[src/rtl/matrix_capture.sv]
// Rebuilds the 16x16 LED matrix row/column shift registers from sampled pins and stores each latched pattern in a Wishbone-readable frame buffer.
// Optional MATRIX_CAPTURE_SYNC_EN: 2-flop pin synchronizers (pin-to-event latency 2 clocks) instead of a single sample flop (latency 1).
module matrix_capture #(
    parameter int ROWS = 16,
    parameter int COLS = 16
) (
    input  logic        clk,
    input  logic        reset,
    input  logic        wbs_stb_i,
    input  logic        wbs_cyc_i,
    input  logic        wbs_we_i,
    input  logic [31:0] wbs_adr_i,
    input  logic [31:0] wbs_dat_i,
    output logic        wbs_ack_o,
    output logic [31:0] wbs_dat_o,
    input  logic        rclk,
    input  logic        rsdi,
    input  logic        cclk,
    input  logic        csdi,
    input  logic        le,
    input  logic        oeb,
    output logic        frame_strobe
);
    // Pin vector order: 0 rclk, 1 rsdi, 2 cclk, 3 csdi, 4 le, 5 oeb
    logic [5:0] pins;
    logic [5:0] sync_q;
    logic [5:0] prev_q;

    assign pins = {oeb, le, csdi, cclk, rsdi, rclk};

`ifdef MATRIX_CAPTURE_SYNC_EN
    logic [5:0] meta_q;

    always_ff @(posedge clk or posedge reset) begin
        if (reset) begin
            meta_q <= '0;
            sync_q <= '0;
        end else begin
            meta_q <= pins;
            sync_q <= meta_q;
        end
    end
`else
    always_ff @(posedge clk or posedge reset) begin
        if (reset) begin
            sync_q <= '0;
        end else begin
            sync_q <= pins;
        end
    end
`endif

    logic rclk_ev, cclk_ev, le_ev;

    assign rclk_ev = sync_q[0] & ~prev_q[0];
    assign cclk_ev = sync_q[2] & ~prev_q[2];
    assign le_ev   = sync_q[4] & ~prev_q[4];

    logic [ROWS-1:0] row_sr_q, row_sr_d, row_lat_q, row_lat_d;
    logic [COLS-1:0] col_sr_q, col_sr_d, col_lat_q, col_lat_d;
    logic [COLS-1:0] frame_q [ROWS];
    logic [COLS-1:0] frame_d [ROWS];
    logic [31:0]     cnt_q, cnt_d;
    logic            wr_pend_q, wr_pend_d;
    logic            strobe_q, strobe_d;
    logic            ack_q, ack_d;
    logic [31:0]     dat_q, dat_d;

    logic [4:0]  word;
    logic        wb_req;
    logic        clr;
    logic [31:0] rd_data;

    assign word   = wbs_adr_i[6:2];
    assign wb_req = wbs_stb_i & wbs_cyc_i & ~ack_q;
    assign clr    = wb_req & wbs_we_i & (word == 5'd18) & wbs_dat_i[0];

    always_comb begin
        rd_data = '0;
        if (!word[4]) begin
            rd_data = {{(32-COLS){1'b0}}, frame_q[word[3:0]]};
        end else if (word == 5'd16) begin
            rd_data = cnt_q;
        end else if (word == 5'd17) begin
            rd_data = {{(31-ROWS){1'b0}}, sync_q[5], row_lat_q};
        end
    end

    always_comb begin
        row_sr_d  = rclk_ev ? {row_sr_q[ROWS-2:0], sync_q[1]} : row_sr_q;
        col_sr_d  = cclk_ev ? {col_sr_q[COLS-2:0], sync_q[3]} : col_sr_q;
        // Latch uses the registered (pre-shift) values when shift and LE coincide
        row_lat_d = le_ev ? row_sr_q : row_lat_q;
        col_lat_d = le_ev ? col_sr_q : col_lat_q;
        wr_pend_d = le_ev;
        strobe_d  = wr_pend_q;
        frame_d   = frame_q;
        cnt_d     = cnt_q;
        if (wr_pend_q) begin
            cnt_d = cnt_q + 32'd1;
            for (int i = 0; i < ROWS; i++) begin
                if (row_lat_q[i]) frame_d[i] = col_lat_q;
            end
        end
        if (clr) begin
            cnt_d = '0;
            for (int i = 0; i < ROWS; i++) frame_d[i] = '0;
        end
        ack_d = wb_req;
        dat_d = wb_req ? rd_data : 32'd0;
    end

    always_ff @(posedge clk or posedge reset) begin
        if (reset) begin
            prev_q    <= '0;
            row_sr_q  <= '0;
            col_sr_q  <= '0;
            row_lat_q <= '0;
            col_lat_q <= '0;
            cnt_q     <= '0;
            wr_pend_q <= 1'b0;
            strobe_q  <= 1'b0;
            ack_q     <= 1'b0;
            dat_q     <= '0;
            for (int i = 0; i < ROWS; i++) frame_q[i] <= '0;
        end else begin
            prev_q    <= sync_q;
            row_sr_q  <= row_sr_d;
            col_sr_q  <= col_sr_d;
            row_lat_q <= row_lat_d;
            col_lat_q <= col_lat_d;
            cnt_q     <= cnt_d;
            wr_pend_q <= wr_pend_d;
            strobe_q  <= strobe_d;
            ack_q     <= ack_d;
            dat_q     <= dat_d;
            for (int i = 0; i < ROWS; i++) frame_q[i] <= frame_d[i];
        end
    end

    assign wbs_ack_o    = ack_q;
    assign wbs_dat_o    = dat_q;
    assign frame_strobe = strobe_q;

    logic unused_ok;
    assign unused_ok = ^{wbs_adr_i[31:7], wbs_adr_i[1:0], wbs_dat_i[31:1]};

endmodule

[config.mk]
export PLATFORM = ihp-sg13g2
export DESIGN_NAME = matrix_capture
export DESIGN_NICKNAME = d
export VERILOG_FILES = /design/src/rtl/matrix_capture.sv
export SDC_FILE = /design/constraint.sdc
export NUM_CORES = 1
export LEC_CHECK = 0
export BUFFER_PORTS_ARGS = -buffer_cell sg13g2_buf_2
export CAP_MARGIN = 15
export CORE_ASPECT_RATIO = 1.2
export CORE_MARGIN = 20
export CORE_UTILIZATION = 36
export DETAILED_ROUTE_END_ITERATION = 7
export GPL_ROUTABILITY_DRIVEN = 1
export PLACE_DENSITY = 0.61
export SLEW_MARGIN = 20
export SYNTH_ARGS = -nofsm -noshare
export SYNTH_HDL_FRONTEND = slang
export SYNTH_SLANG_ARGS = --single-unit
[constraint.sdc]
create_clock -name clk -period 8.75 [get_ports clk]
set_input_delay 0.4375 -clock clk [delete_from_list [all_inputs] [get_ports clk]]
set_output_delay 0.4375 -clock clk [all_outputs]
set_load 0.005 [all_outputs]
# Word-level counts from Yosys, hierarchy flattened
# Cells that the tools add are included.
classes:
  n_bitwise: 13
  order_cmp: 1
  n_eq_ne: 3
  reduce_logical: 33
  addsub: 1
  n_mux: 27
ops:
  columns: ["op", "n"]
  rows:
  - ["$mux 256", 2]
  - ["$mux 16", 18]
  - ["$mux 32", 5]
  - ["$bmux 16 s4", 1]
  - ["$reduce_bool 2->1", 17]
  - ["$add 32x1->32 const B", 1]
  - ["$reduce_and 2->1", 16]
  - ["$mux 17", 1]
  - ["$eq 5x5->1 const B", 3]
  - ["$and 1x1->1", 8]
  - ["$ge 5x5->1 const B", 1]
  - ["$not 4->5", 1]
  - ["$not 1->1", 4]
totals:
  output_inout_bits: 34
  reg_bits: 398

# Longest topological paths before layout
# Gate-level depths: netlist of the first run.
logic_depth:
  word_depth: 7
  depth_mapped: 8
  ltp_nobuf: 5

# Least setup slack after synthesis of the first run
# OpenSTA, ideal clock, no wires.
synth_timing:
  path_type: "in2reg"
  startpoint: "input wbs_adr_i[2]"
  endpoint: "register dat_q[2] (netlist: wbs_dat_o[2])"
  stages: 6
  n_path_buf: 3
  t_arrival_ns: 1.383
  path_slack_ns: 7.241
  setup_time_ns: 0.126
  cell_sequence: "buf_1 buf_2 buf_1 mux4_1 a221oi_1 o21ai_1"
synth_via:
  elab_chain_len: 6
  elab_cells_between_ends: 10
  classes_between: "eq/ne (2); mux (7); bitwise (1)"
synth_rtl:
  columns: ["item", "line_no", "rtl"]
  rows:
  - ["start, declared", "12", "input logic [31:0] wbs_adr_i,"]
  - ["$not 4->5 (not written as such)", "81", "rd_data = {{(32-COLS){1'b0}}, frame_q[word[3:0]]};"]
  - ["$bmux 16 s4", "81", null]
  - ["$mux 16 (not written as such) (2 in a row)", "81", null]
  - ["$mux 32 (*)", "80", "if (!word[4]) begin"]
  - ["$mux 32 (*)", "110", "dat_d = wb_req ? rd_data : 32'd0;"]
  - ["named net dat_d[2]", "67", "logic [31:0] dat_q, dat_d;"]
  - ["end signal, assigned", "136", "dat_q <= dat_d;"]
  - ["end, declared", "67", null]
# The timed path passes the listed nets; every way through them passes the cells marked *. The select of a mux whose other input is x is not followed.
# A chain may end at the register's enable or synchronous reset.

# Worst setup path after layout of the first run
layout_timing:
  startpoint: "input wbs_stb_i"
  endpoint: "register frame_q[34] (netlist bit)"
layout_via:
  elab_chain_len: 7
  elab_cells_between_ends: 9
  classes_between: "mux (1); bitwise (5); reduce/logical (3)"
layout_rtl:
  columns: ["item", "line_no", "rtl"]
  rows:
  - ["start, declared", "9", "input logic wbs_stb_i,"]
  - ["$and 1x1->1 (*) (2 in a row)", "75", "assign wb_req = wbs_stb_i & wbs_cyc_i & ~ack_q;"]
  - ["$and 1x1->1 (*) (3 in a row)", "76", "assign clr = wb_req & wbs_we_i & (word == 5'd18) & wbs_dat_i[0];"]
  - ["$reduce_bool 2->1 (no line)", null, null]
  - ["$reduce_and 2->1 (no line)", null, null]
  - ["end, declared", "61", "logic [COLS-1:0] frame_q [ROWS];"]
# Every way passes the cells marked *; elsewhere a longest branch is shown, timed or not.

==> flow_metrics.py, run 1 <==
metrics = {
    "logic_synthesis": {
        "cells_after_synthesis": 1821,
        "synth_top_flop_cell": "dfrbpq_1",
        "seq_area_frac_synth_pct": 58.0,
        "synth.cell_area_mm2": 0.0335,
        "synth_cell_type_count": 31,
        "average_cell_area_after_synthesis_um2": 18.4,
        "top_post_synthesis_cells_by_count": "538 x nand2_1, 396 x dfrbpq_1, 316 x a21oi_1",
        "synth_seq_cells": 396,
        "postSynthNetCount": 1896,
        "synth.top_cells.by_area": "dfrbpq_1 58%, nand2_1 12%, a21oi_1 8.6%, mux4_1 4.8%, mux2_1 4.3%",
        "synthesis.yosys.warnings": 1,
        "yosysMostFrequentCell": "nand2_1",
        "synth_top_cell_area_share_pct": 58.0,
        "synth_top_area_cell": "dfrbpq_1",
    },
    "sta": {
        "setup_total_negative_slack_ns": 0,
        "final_period_minus_worst_setup_slack_ns": 2.61,
        "final_critical_path_setup_slack_ns": 6.14,
        "final_min_period_over_clock_period_pct": 29.8,
        "max_fanout_violation_count": 0,
        "finalSetupViolCount": 0,
        "report.final.hold_viol_count": 0,
        "fin_skew_ns": 0.0125,
        "max-slew-margin-rel_pct": 81.6,
        "timing.final.max_slew_violations": 0,
        "max_slew.worst_pin.slew_ns": 0.462,
        "clock.fmax_mhz": 383,
        "unrepaired_setup_endpoints_after_global_routing": "false",
    },
    "setup_path": {
        "worst-path-max-fanout": 8,
        "setup.worst_path.class": "in -> reg",
        "startpoint_type_of_the_worst_setup_path": "primary input",
        "timing.critical_path.to_type": "flop",
        "crit_required_ns": 8.92,
        "worst_ep_arrival_time_ns": 2.78,
    },
    "clocking": {
        "holdBufCountCts": 0,
        "cts_buffer_depth": 3,
        "clkSlewWorstSetupHoldPaths_ns": 0.02,
        "clockRootBuffer": "buf_16",
        "insertion_delay_ns": 0.29,
        "cts.repair_timing.setup_buffer_count": 0,
        "number_of_levels_in_the_clock_h_tree": 3,
        "tritoncts": "built",
        "number_of_clock_sinks_seen_by_cts": 396,
        "cts_buffers": 59,
        "cts.repair.resized": 0,
    },
    "detailed_routing": {
        "detail_route_metal3_wl_um": 29300,
        "ant_nets": 0,
        "wirelength_um": 68400,
        "dr.first_iter.drc_count": 812,
        "wl_per_cell_um": 33.6,
        "drcViolationCount": 0,
        "metal4_wirelength_um": 1620,
        "wl_metal2_um": 37500,
        "detailedRoute.firstPassIterationCount": 5,
        "vias_per_cell": 6.78,
        "dr_total_vias": 13800,
    },
    "grt": {
        "grt_pass1_vias": 14100,
        "grt_use_total_pct": 7.49,
        "grt-ovfl-total": 0,
        "grt_antenna_before_repair": 0,
        "grt_start_max_net_pins": 9,
        "grt_pass1_wl_um": 105000,
    },
    "outcome": {
        "run_status": "finished, final reports clean",
    },
    "job": {
        "max-cap-violations": 0,
    },
    "pwr": {
        "power_switching_uw": 1300,
        "cellInternalPower_uw": 4890,
        "sw_frac_of_total_pct": 21.0,
        "power_per_cell_area_mw_per_mm2": 165,
        "vdd.ir_drop.worst_mv": 2.99,
        "combPwrFrac_pct": 15.2,
        "clock_power_share_pct": 26.3,
        "power.sequential.fraction_pct": 58.5,
        "power_leakage_uw": 3.59,
    },
    "cells_and_area": {
        "flow.area_growth_from_synthesis_pct": 12.1,
        "final_net_count": 2110,
        "insertedDiodeCount": 0,
        "n_fill_cell": 5456,
        "fin_area_mm2": 0.0375,
        "final_layout_size_suffix_gt1_share_pct": 6.08,
    },
    "die": {
        "floorplan.die.height_um": 374,
        "floorplan.initialDensity_pct": 36.6,
        "floorplan.rows": 87,
        "num_tap_cells": 0,
        "floorplan.die_area_mm2": 0.119,
        "horizontal_die_dimension_um": 318,
        "design.core.area_mm2": 0.0914,
        "ios": 109,
    },
    "place": {
        "dpl-instance-area_mm2": 0.0345,
        "gp_congestion": 0.482,
        "port-buffer-count": 50,
        "post-dp-hpwl_um": 51000,
        "worst_case_setup_slack_after_placement_ns": 5.83,
    },
    "min_path": {
        "type_of_the_worst_min_delay_path": "reg -> reg",
    },
}
-- flip-flops by register name (all words and copies together) (netlist names) --
| signal | count |
|---|---|
| frame_q | 256 |
| cnt_q | 32 |
| wbs_dat_o | 32 |
| col_lat_q | 16 |
| col_sr_q | 16 |
| row_lat_q | 16 |
| row_sr_q | 16 |
| sync_q | 6 |
| prev_q | 3 |
| frame_strobe | 1 |
| strobe_d | 1 |
| wbs_ack_o | 1 |
-- cells by family after synthesis --
logic type | count (synthesis) | synth area share [%]
AOI/OAI and AO/OA | 379 | 10.7
buffers and inverters | 175 | 4.14
muxes | 122 | 9.12
xor gates and xnor gates | 28 | 1.21
DFF | 396 | 58.0
and+or+nand+nor | 721 | 16.8
-- power by group through the flow --
stage | combinational, µW | sequential (µW) | clock (µW)
floorplan | 722 | 3580 | 0
global placement | 912 | 3630 | 0
detailed placement | 934 | 3650 | 0
CTS | 939 | 3630 | 1640
global route | 1040 | 3680 | 1700
finish | 942 | 3620 | 1630
-- cell type report --
| cell class | count | area, µm² | share of cell area (%) |
|---|---|---|---|
| Multi-Input combinational cell | 1250 | 12700 | 33.8 |
| Sequential cell | 396 | 19400 | 51.7 |
| Inverter | 6 | 32.7 | 0.0871 |
| Clock buffer | 65 | 2950 | 7.86 |
| Timing Repair Buffer | 322 | 2430 | 6.47 |
| Clock inverter | 1 | 10.9 | 0.0290 |
-- critical path: stages --
cell and delay (ns):
buf_2 0.05, nand3b_1 0.21, nor4_1 0.33, and4_1 0.35
buf_1 0.21, buf_1 0.21, buf_1 0.21, buf_1 0.20
buf_1 0.17, buf_1 0.19, buf_1 0.15, a21oi_1 0.05
-- stage by stage --
step / total power (µW) / hold slack (ns) / utilization (%) / cells
2_1_floorplan: 4300 / 0.191 / - / 1821
3_3_place_gp: 4540 / 0.196 / 37.8 / 1974
3_5_place_dp: 4580 / 0.200 / 37.8 / 1974
4_1_cts: 6200 / 0.190 / 41.0 / 2040
5_1_grt: 6420 / 0.178 / 41.0 / 2040
6_report: 6190 / 0.204 / 41.0 / 2040
-- path summary, 6_finish.rpt --
check | start | to | slack, ns | depth (start not counted)
min in group asynchronous | reset | sync_q[2] | 0.43 | 2
worst max-delay path | wbs_stb_i | frame_q[34] | 6.14 | 12
worst min register to register | sync_q[4] | prev_q[4] | 0.20 | 0
worst min-delay path | sync_q[4] | prev_q[4] | 0.20 | 0
worst max register to register | wbs_ack_o | frame_q[34] | 6.15 | 11
max in group asynchronous | reset | frame_q[87] | 6.38 | 11
-- placed cells by master (no fill, tap or decap), drive strengths merged --
cell type / count
nand2: 538
dfrbpq: 396
buf: 387
a21oi: 320
mux2: 80
nor2b: 67
mux4: 42
and2: 37
nor2: 30
a22oi: 22
o21ai: 21
xor2: 20
a221oi: 16
nand4: 12
nand3: 10
and3: 9
xnor2: 8
inv: 7
nand2b: 4
or3: 4
nor4: 4
nor3: 3
and4: 2
nand3b: 1
-- per-layer routing --
metal	share of wire (%)	GRT usage, %	up-vias
Metal1	-	-	6936
Metal2	55	19.6	6657
Metal3	43	11.3	246
Metal4	2.4	0.0252	0
Metal5	0	0	-
(Power assumes the default switching activity.)
==> run 2: changes to the inputs <==
Clock period 8.75 ns to 2.58 ns, I/O delays scaled along.
==> flow_metrics.py, run 2 (synthesized netlist as in run 1, its figures left out) <==
metrics = {
    "outcome": {
        "run_status": "finished, final reports clean",
    },
    "job": {
        "max-cap-violations": 0,
    },
    "setup_path": {
        "worst_ep_arrival_time_ns": 2.05,
        "crit_required_ns": 2.75,
        "startpoint_type_of_the_worst_setup_path": "flop",
        "worst-path-max-fanout": 8,
        "setup.worst_path.class": "reg -> reg",
        "timing.critical_path.to_type": "flop",
    },
    "cells_and_area": {
        "flow.area_growth_from_synthesis_pct": 12.7,
        "final_cell_mix": "538 x nand2_1, 396 x dfrbpq_1, 316 x a21oi_1, 273 x buf_1, 80 x mux2_1",
        "final_layout_size_suffix_gt1_share_pct": 6.56,
        "top_register": "frame_q",
        "flip_flop_count_of_the_largest_register_after_layout": 256,
        "fin_area_mm2": 0.0377,
        "n_fill_cell": 5471,
        "insertedDiodeCount": 0,
        "mostFrequentLayoutCell": "nand2_1",
        "post_layout_nonfiller_instances": 2057,
        "final_net_count": 2127,
    },
    "detailed_routing": {
        "wirelength_um": 69600,
        "detailedRoute.firstPassIterationCount": 7,
        "dr.first_iter.drc_count": 781,
        "vias_per_cell": 6.76,
        "dr_total_vias": 13900,
        "ant_nets": 0,
        "wl_per_cell_um": 33.8,
        "drcViolationCount": 0,
    },
    "sta": {
        "max-slew-margin-rel_pct": 83.2,
        "timing.final.max_slew_violations": 0,
        "setup_total_negative_slack_ns": 0,
        "max_fanout_violation_count": 0,
        "finalSetupViolCount": 0,
        "final_critical_path_setup_slack_ns": 0.695,
        "clock.fmax_mhz": 531,
        "report.final.hold_viol_count": 0,
        "unrepaired_setup_endpoints_after_global_routing": "false",
        "final_period_minus_worst_setup_slack_ns": 1.88,
        "max_slew.worst_pin.slew_ns": 0.421,
        "final_min_period_over_clock_period_pct": 73.1,
        "fin_skew_ns": 0.00912,
    },
    "min_path": {
        "type_of_the_worst_min_delay_path": "in -> reg",
    },
    "clocking": {
        "insertion_delay_ns": 0.29,
        "tritoncts": "built",
        "cts_buffers": 59,
        "cts_buffer_depth": 3,
        "clockRootBuffer": "buf_16",
        "number_of_clock_sinks_seen_by_cts": 396,
        "clkSlewWorstSetupHoldPaths_ns": 0.02,
        "cts.repair_timing.setup_buffer_count": 0,
        "number_of_levels_in_the_clock_h_tree": 3,
    },
    "die": {
        "ios": 109,
        "floorplan.rows": 87,
        "horizontal_die_dimension_um": 318,
        "floorplan.die.height_um": 374,
        "floorplan.initialDensity_pct": 36.6,
        "floorplan.die_area_mm2": 0.119,
        "design.core.area_mm2": 0.0914,
        "num_tap_cells": 0,
    },
    "place": {
        "post-dp-hpwl_um": 52100,
        "dp_cells": 1985,
        "worst_case_setup_slack_after_placement_ns": 0.663,
        "dpl-instance-area_mm2": 0.0346,
        "port-buffer-count": 50,
        "gp_congestion": 0.474,
    },
    "grt": {
        "gr-max-usage-layer": "Metal2",
        "grt-ovfl-total": 0,
        "metal4_usage_pct": 0.313,
        "grt_use_total_pct": 7.64,
        "grt_antenna_before_repair": 0,
        "gr-usage-metal2_pct": 19.6,
        "grt_start_max_net_pins": 9,
        "grt_pass1_wl_um": 107000,
        "globalRoutemetal3Util_pct": 11.6,
        "grt_pass1_vias": 14200,
    },
    "pwr": {
        "vdd.ir_drop.worst_mv": 16.4,
        "power.sequential.fraction_pct": 58.4,
        "sw_frac_of_total_pct": 21.1,
        "power_leakage_uw": 3.59,
        "clock_power_share_pct": 26.2,
        "combPwrFrac_pct": 15.4,
        "power_per_cell_area_mw_per_mm2": 558,
        "cellInternalPower_uw": 16600,
        "power_switching_uw": 4440,
    },
}
run 2: cell count changes in the layout (fill, tap and decap cells not counted):
cell	change
inv_1	-1
buf_1	+1
dlygate4sd3_1	+6
buf_4	+1
buf_2	+9
inv_4	+1
run 2: power by group through the flow:
stage / combinational, µW / clock (µW) / sequential, µW
after floorplan: 2450 / 0 / 12000
after global routing: 3590 / 5750 / 12500
after detailed placement: 3200 / 0 / 12400
after CTS: 3220 / 5550 / 12300
after global placement: 3120 / 0 / 12300
final: 3230 / 5520 / 12300
run 2: cell type report:
class	instances	area (µm²)	share of cell area (%)
clock inverters	1	10.9	0.0289
repair buffers	339	2630	6.97
inverters	6	38.1	0.101
flip-flops and latches	396	19400	51.5
clock buffers	65	2950	7.82
multi-input cells	1250	12700	33.6
run 2: final timing paths:
kind,endpoint,slack [ns],depth (start not counted),startpoint
max in group asynchronous,frame_q[61],1.50,6,reset
worst min register to register,prev_q[2],0.20,0,sync_q[2]
worst max register to register,cnt_q[27],0.70,6,strobe_d
min in group asynchronous,col_lat_q[15],0.23,3,reset
worst min-delay path,wbs_ack_o,0.08,3,wbs_cyc_i
worst max-delay path,cnt_q[27],0.70,6,strobe_d
run 2: repair_timing:
| item | 4_1_cts | 5_1_grt |
|---|---|---|
| setup endpoints to repair | 0 | 0 |
| hold buffers | 6 | 0 |
| gates resized for setup | 0 | 0 |
| hold endpoints to repair | 6 | 0 |
run 2: stage by stage:
stage / hold WS [ns] / utilization, % / total power (µW)
floorplan: 0.161 / - / 14400
global placement: 0.199 / 37.9 / 15400
detailed placement: 0.196 / 37.9 / 15600
CTS: 0.0447 / 41.3 / 21100
global route: 0.0176 / 41.3 / 21800
finish: 0.0780 / 41.3 / 21000
run 2: critical path, cell delays in order (launching register included):
cell and delay, ns:
dfrbpq_1 0.27, nand4_1 0.41, nor4_2 0.44, nand4_1 0.23, buf_1 0.18, or3_1 0.17, a21oi_2 0.06
run 2: layer usage:
| layer | share of wire (%) | wire length, µm | up-vias |
|---|---|---|---|
| Metal5 | 0 | 0 | - |
| Metal3 | 43 | 29600 | 291 |
| Metal2 | 54 | 37400 | 6646 |
| Metal4 | 3.7 | 2550 | 0 |
| Metal1 | - | - | 6963 |
==> run 3: changes to the inputs <==
Clock period 2.58 ns to 1.75 ns, I/O delays scaled along.
==> flow_metrics.py, run 3 (synthesized netlist as in run 1, its figures left out) <==
metrics = {
    "die": {
        "num_tap_cells": 0,
        "floorplan.die.height_um": 374,
        "floorplan.initialDensity_pct": 36.6,
        "floorplan.die_area_mm2": 0.119,
        "horizontal_die_dimension_um": 318,
        "design.core.area_mm2": 0.0914,
        "floorplan.rows": 87,
        "ios": 109,
    },
    "sta": {
        "final_period_minus_worst_setup_slack_ns": 1.56,
        "fin_skew_ns": 0.00719,
        "timing.final.max_slew_violations": 0,
        "max_slew.worst_pin.slew_ns": 0.514,
        "finalSetupViolCount": 0,
        "max_fanout_violation_count": 0,
        "unrepaired_setup_endpoints_after_global_routing": "false",
        "max-slew-margin-rel_pct": 79.5,
        "clock.fmax_mhz": 643,
        "setup_total_negative_slack_ns": 0,
        "report.final.hold_viol_count": 0,
        "final_min_period_over_clock_period_pct": 88.9,
    },
    "setup_path": {
        "crit_required_ns": 1.91,
        "timing.critical_path.to_type": "flop",
        "startpoint_type_of_the_worst_setup_path": "flop",
        "worst-path-max-fanout": 8,
        "worst_ep_arrival_time_ns": 1.71,
        "timing.reg2reg.setup_slack_ns": 0.19,
        "setup.worst_path.class": "reg -> reg",
    },
    "pwr": {
        "vdd.ir_drop.worst_mv": 16.3,
        "combPwrFrac_pct": 15.3,
        "power.sequential.fraction_pct": 58.5,
        "power_switching_uw": 6560,
        "sw_frac_of_total_pct": 21.1,
        "clock_power_share_pct": 26.2,
        "power_per_cell_area_mw_per_mm2": 812,
        "power_leakage_uw": 3.57,
        "cellInternalPower_uw": 24500,
    },
    "outcome": {
        "run_status": "finished, final reports clean",
    },
    "clocking": {
        "cts_buffers": 59,
        "clockRootBuffer": "buf_16",
        "number_of_clock_sinks_seen_by_cts": 396,
        "cts.repair_timing.setup_buffer_count": 0,
        "tritoncts": "built",
        "insertion_delay_ns": 0.29,
        "number_of_levels_in_the_clock_h_tree": 3,
        "cts_buffer_depth": 3,
        "clkSlewWorstSetupHoldPaths_ns": 0.02,
    },
    "place": {
        "port-buffer-count": 50,
        "post-dp-hpwl_um": 52700,
        "gp_congestion": 0.476,
    },
    "grt": {
        "grt_antenna_before_repair": 0,
        "metal4_usage_pct": 0.266,
        "gr-max-usage-layer": "Metal2",
        "grt_start_max_net_pins": 9,
        "globalRoutemetal3Util_pct": 11.4,
        "grt_pass1_wl_um": 106000,
        "gr-usage-metal2_pct": 19.6,
        "grt_pass1_vias": 14300,
        "grt-ovfl-total": 0,
        "grt_use_total_pct": 7.59,
    },
    "detailed_routing": {
        "detailedRoute.firstPassIterationCount": 5,
        "wl_per_cell_um": 33.4,
        "detail_route_metal3_wl_um": 29800,
        "ant_nets": 0,
        "vias_per_cell": 6.73,
        "wirelength_um": 69800,
        "dr.first_iter.drc_count": 864,
        "metal4_wirelength_um": 2970,
        "drcViolationCount": 0,
        "dr_total_vias": 14000,
        "wl_metal2_um": 37000,
    },
    "cells_and_area": {
        "final_cell_mix": "538 x nand2_1, 396 x dfrbpq_1, 316 x a21oi_1, 268 x buf_1, 80 x mux2_1",
        "mostFrequentLayoutCell": "nand2_1",
        "final_net_count": 2158,
        "final_layout_size_suffix_gt1_share_pct": 8.14,
        "top_register": "frame_q",
        "utilization_pct": 41.8,
        "flow.area_growth_from_synthesis_pct": 14.3,
        "insertedDiodeCount": 0,
        "flip_flop_count_of_the_largest_register_after_layout": 256,
    },
    "min_path": {
        "type_of_the_worst_min_delay_path": "in -> reg",
    },
    "job": {
        "max-cap-violations": 0,
    },
}
## run 3: cell count changes in the layout (fill, tap and decap cells not counted)
cell           delta
inv_8             +1
inv_4             -1
buf_2            +17
buf_1             -5
buf_8            +14
dlygate4sd3_1     +1
buf_4             +4
## run 3: final cells by class
type / instances / area [µm²]
clock buffer: 65 / 2950
fill: 5449 / 53200
timing repair buffer: 370 / 3150
clock inverter: 1 / 10.9
sequential: 396 / 19400
multi-input combinational: 1250 / 12700
inverter: 6 / 45.4
## run 3: critical path: stages, from the launching register on
cell	delay [ns]
dfrbpq_1	0.23
nand4_1	0.24
nor4_2	0.36
nand4_1	0.21
buf_1	0.17
or3_1	0.16
a21oi_2	0.07
## run 3: repair_timing
action	CTS	global route
endpoints found under the hold margin	9	0
gates resized for setup	0	0
hold buffers	7	0
## run 3: worst paths after layout
kind / startpoint / endpoint / depth (start not counted)
setup / recovery: cnt_q[0] / cnt_q[28] / 6
hold / removal: wbs_cyc_i / wbs_ack_o / 4
setup reg to reg: cnt_q[0] / cnt_q[28] / 6
hold reg to reg: sync_q[4] / prev_q[4] / 0
max in group asynchronous: reset / frame_q[222] / 6
min in group asynchronous: reset / prev_q[2] / 3
## run 3: metrics by stage
stage / total power, µW / instance area [µm²] / cells / setup WS (ns) / hold slack, ns
floorplan: 21200 / 33500 / 1821 / 0.452 / 0.120
global placement: 22800 / 35200 / 2015 / 0.182 / 0.180
detailed placement: 23000 / 35200 / 2015 / 0.185 / 0.180
CTS: 31100 / 38200 / 2088 / 0.180 / 0.0523
global route: 32200 / 38200 / 2088 / 0.0594 / 0.0689
finish: 31000 / 38200 / 2088 / 0.194 / 0.104
## run 3: power by group through the flow
stage / clock network, µW / logic [µW] / registers [µW]
floorplan: 0 / 3610 / 17600
global placement: 0 / 4610 / 18200
detailed placement: 0 / 4730 / 18300
CTS: 8180 / 4750 / 18200
global route: 8480 / 5280 / 18400
finish: 8140 / 4750 / 18100
## run 3: layer usage
metal / part of all wire (%) / vias to the layer above
Metal4: 4.3 / 7
Metal1: - / 7031
Metal3: 43 / 353
Metal5: 0.072 / -
Metal2: 53 / 6656
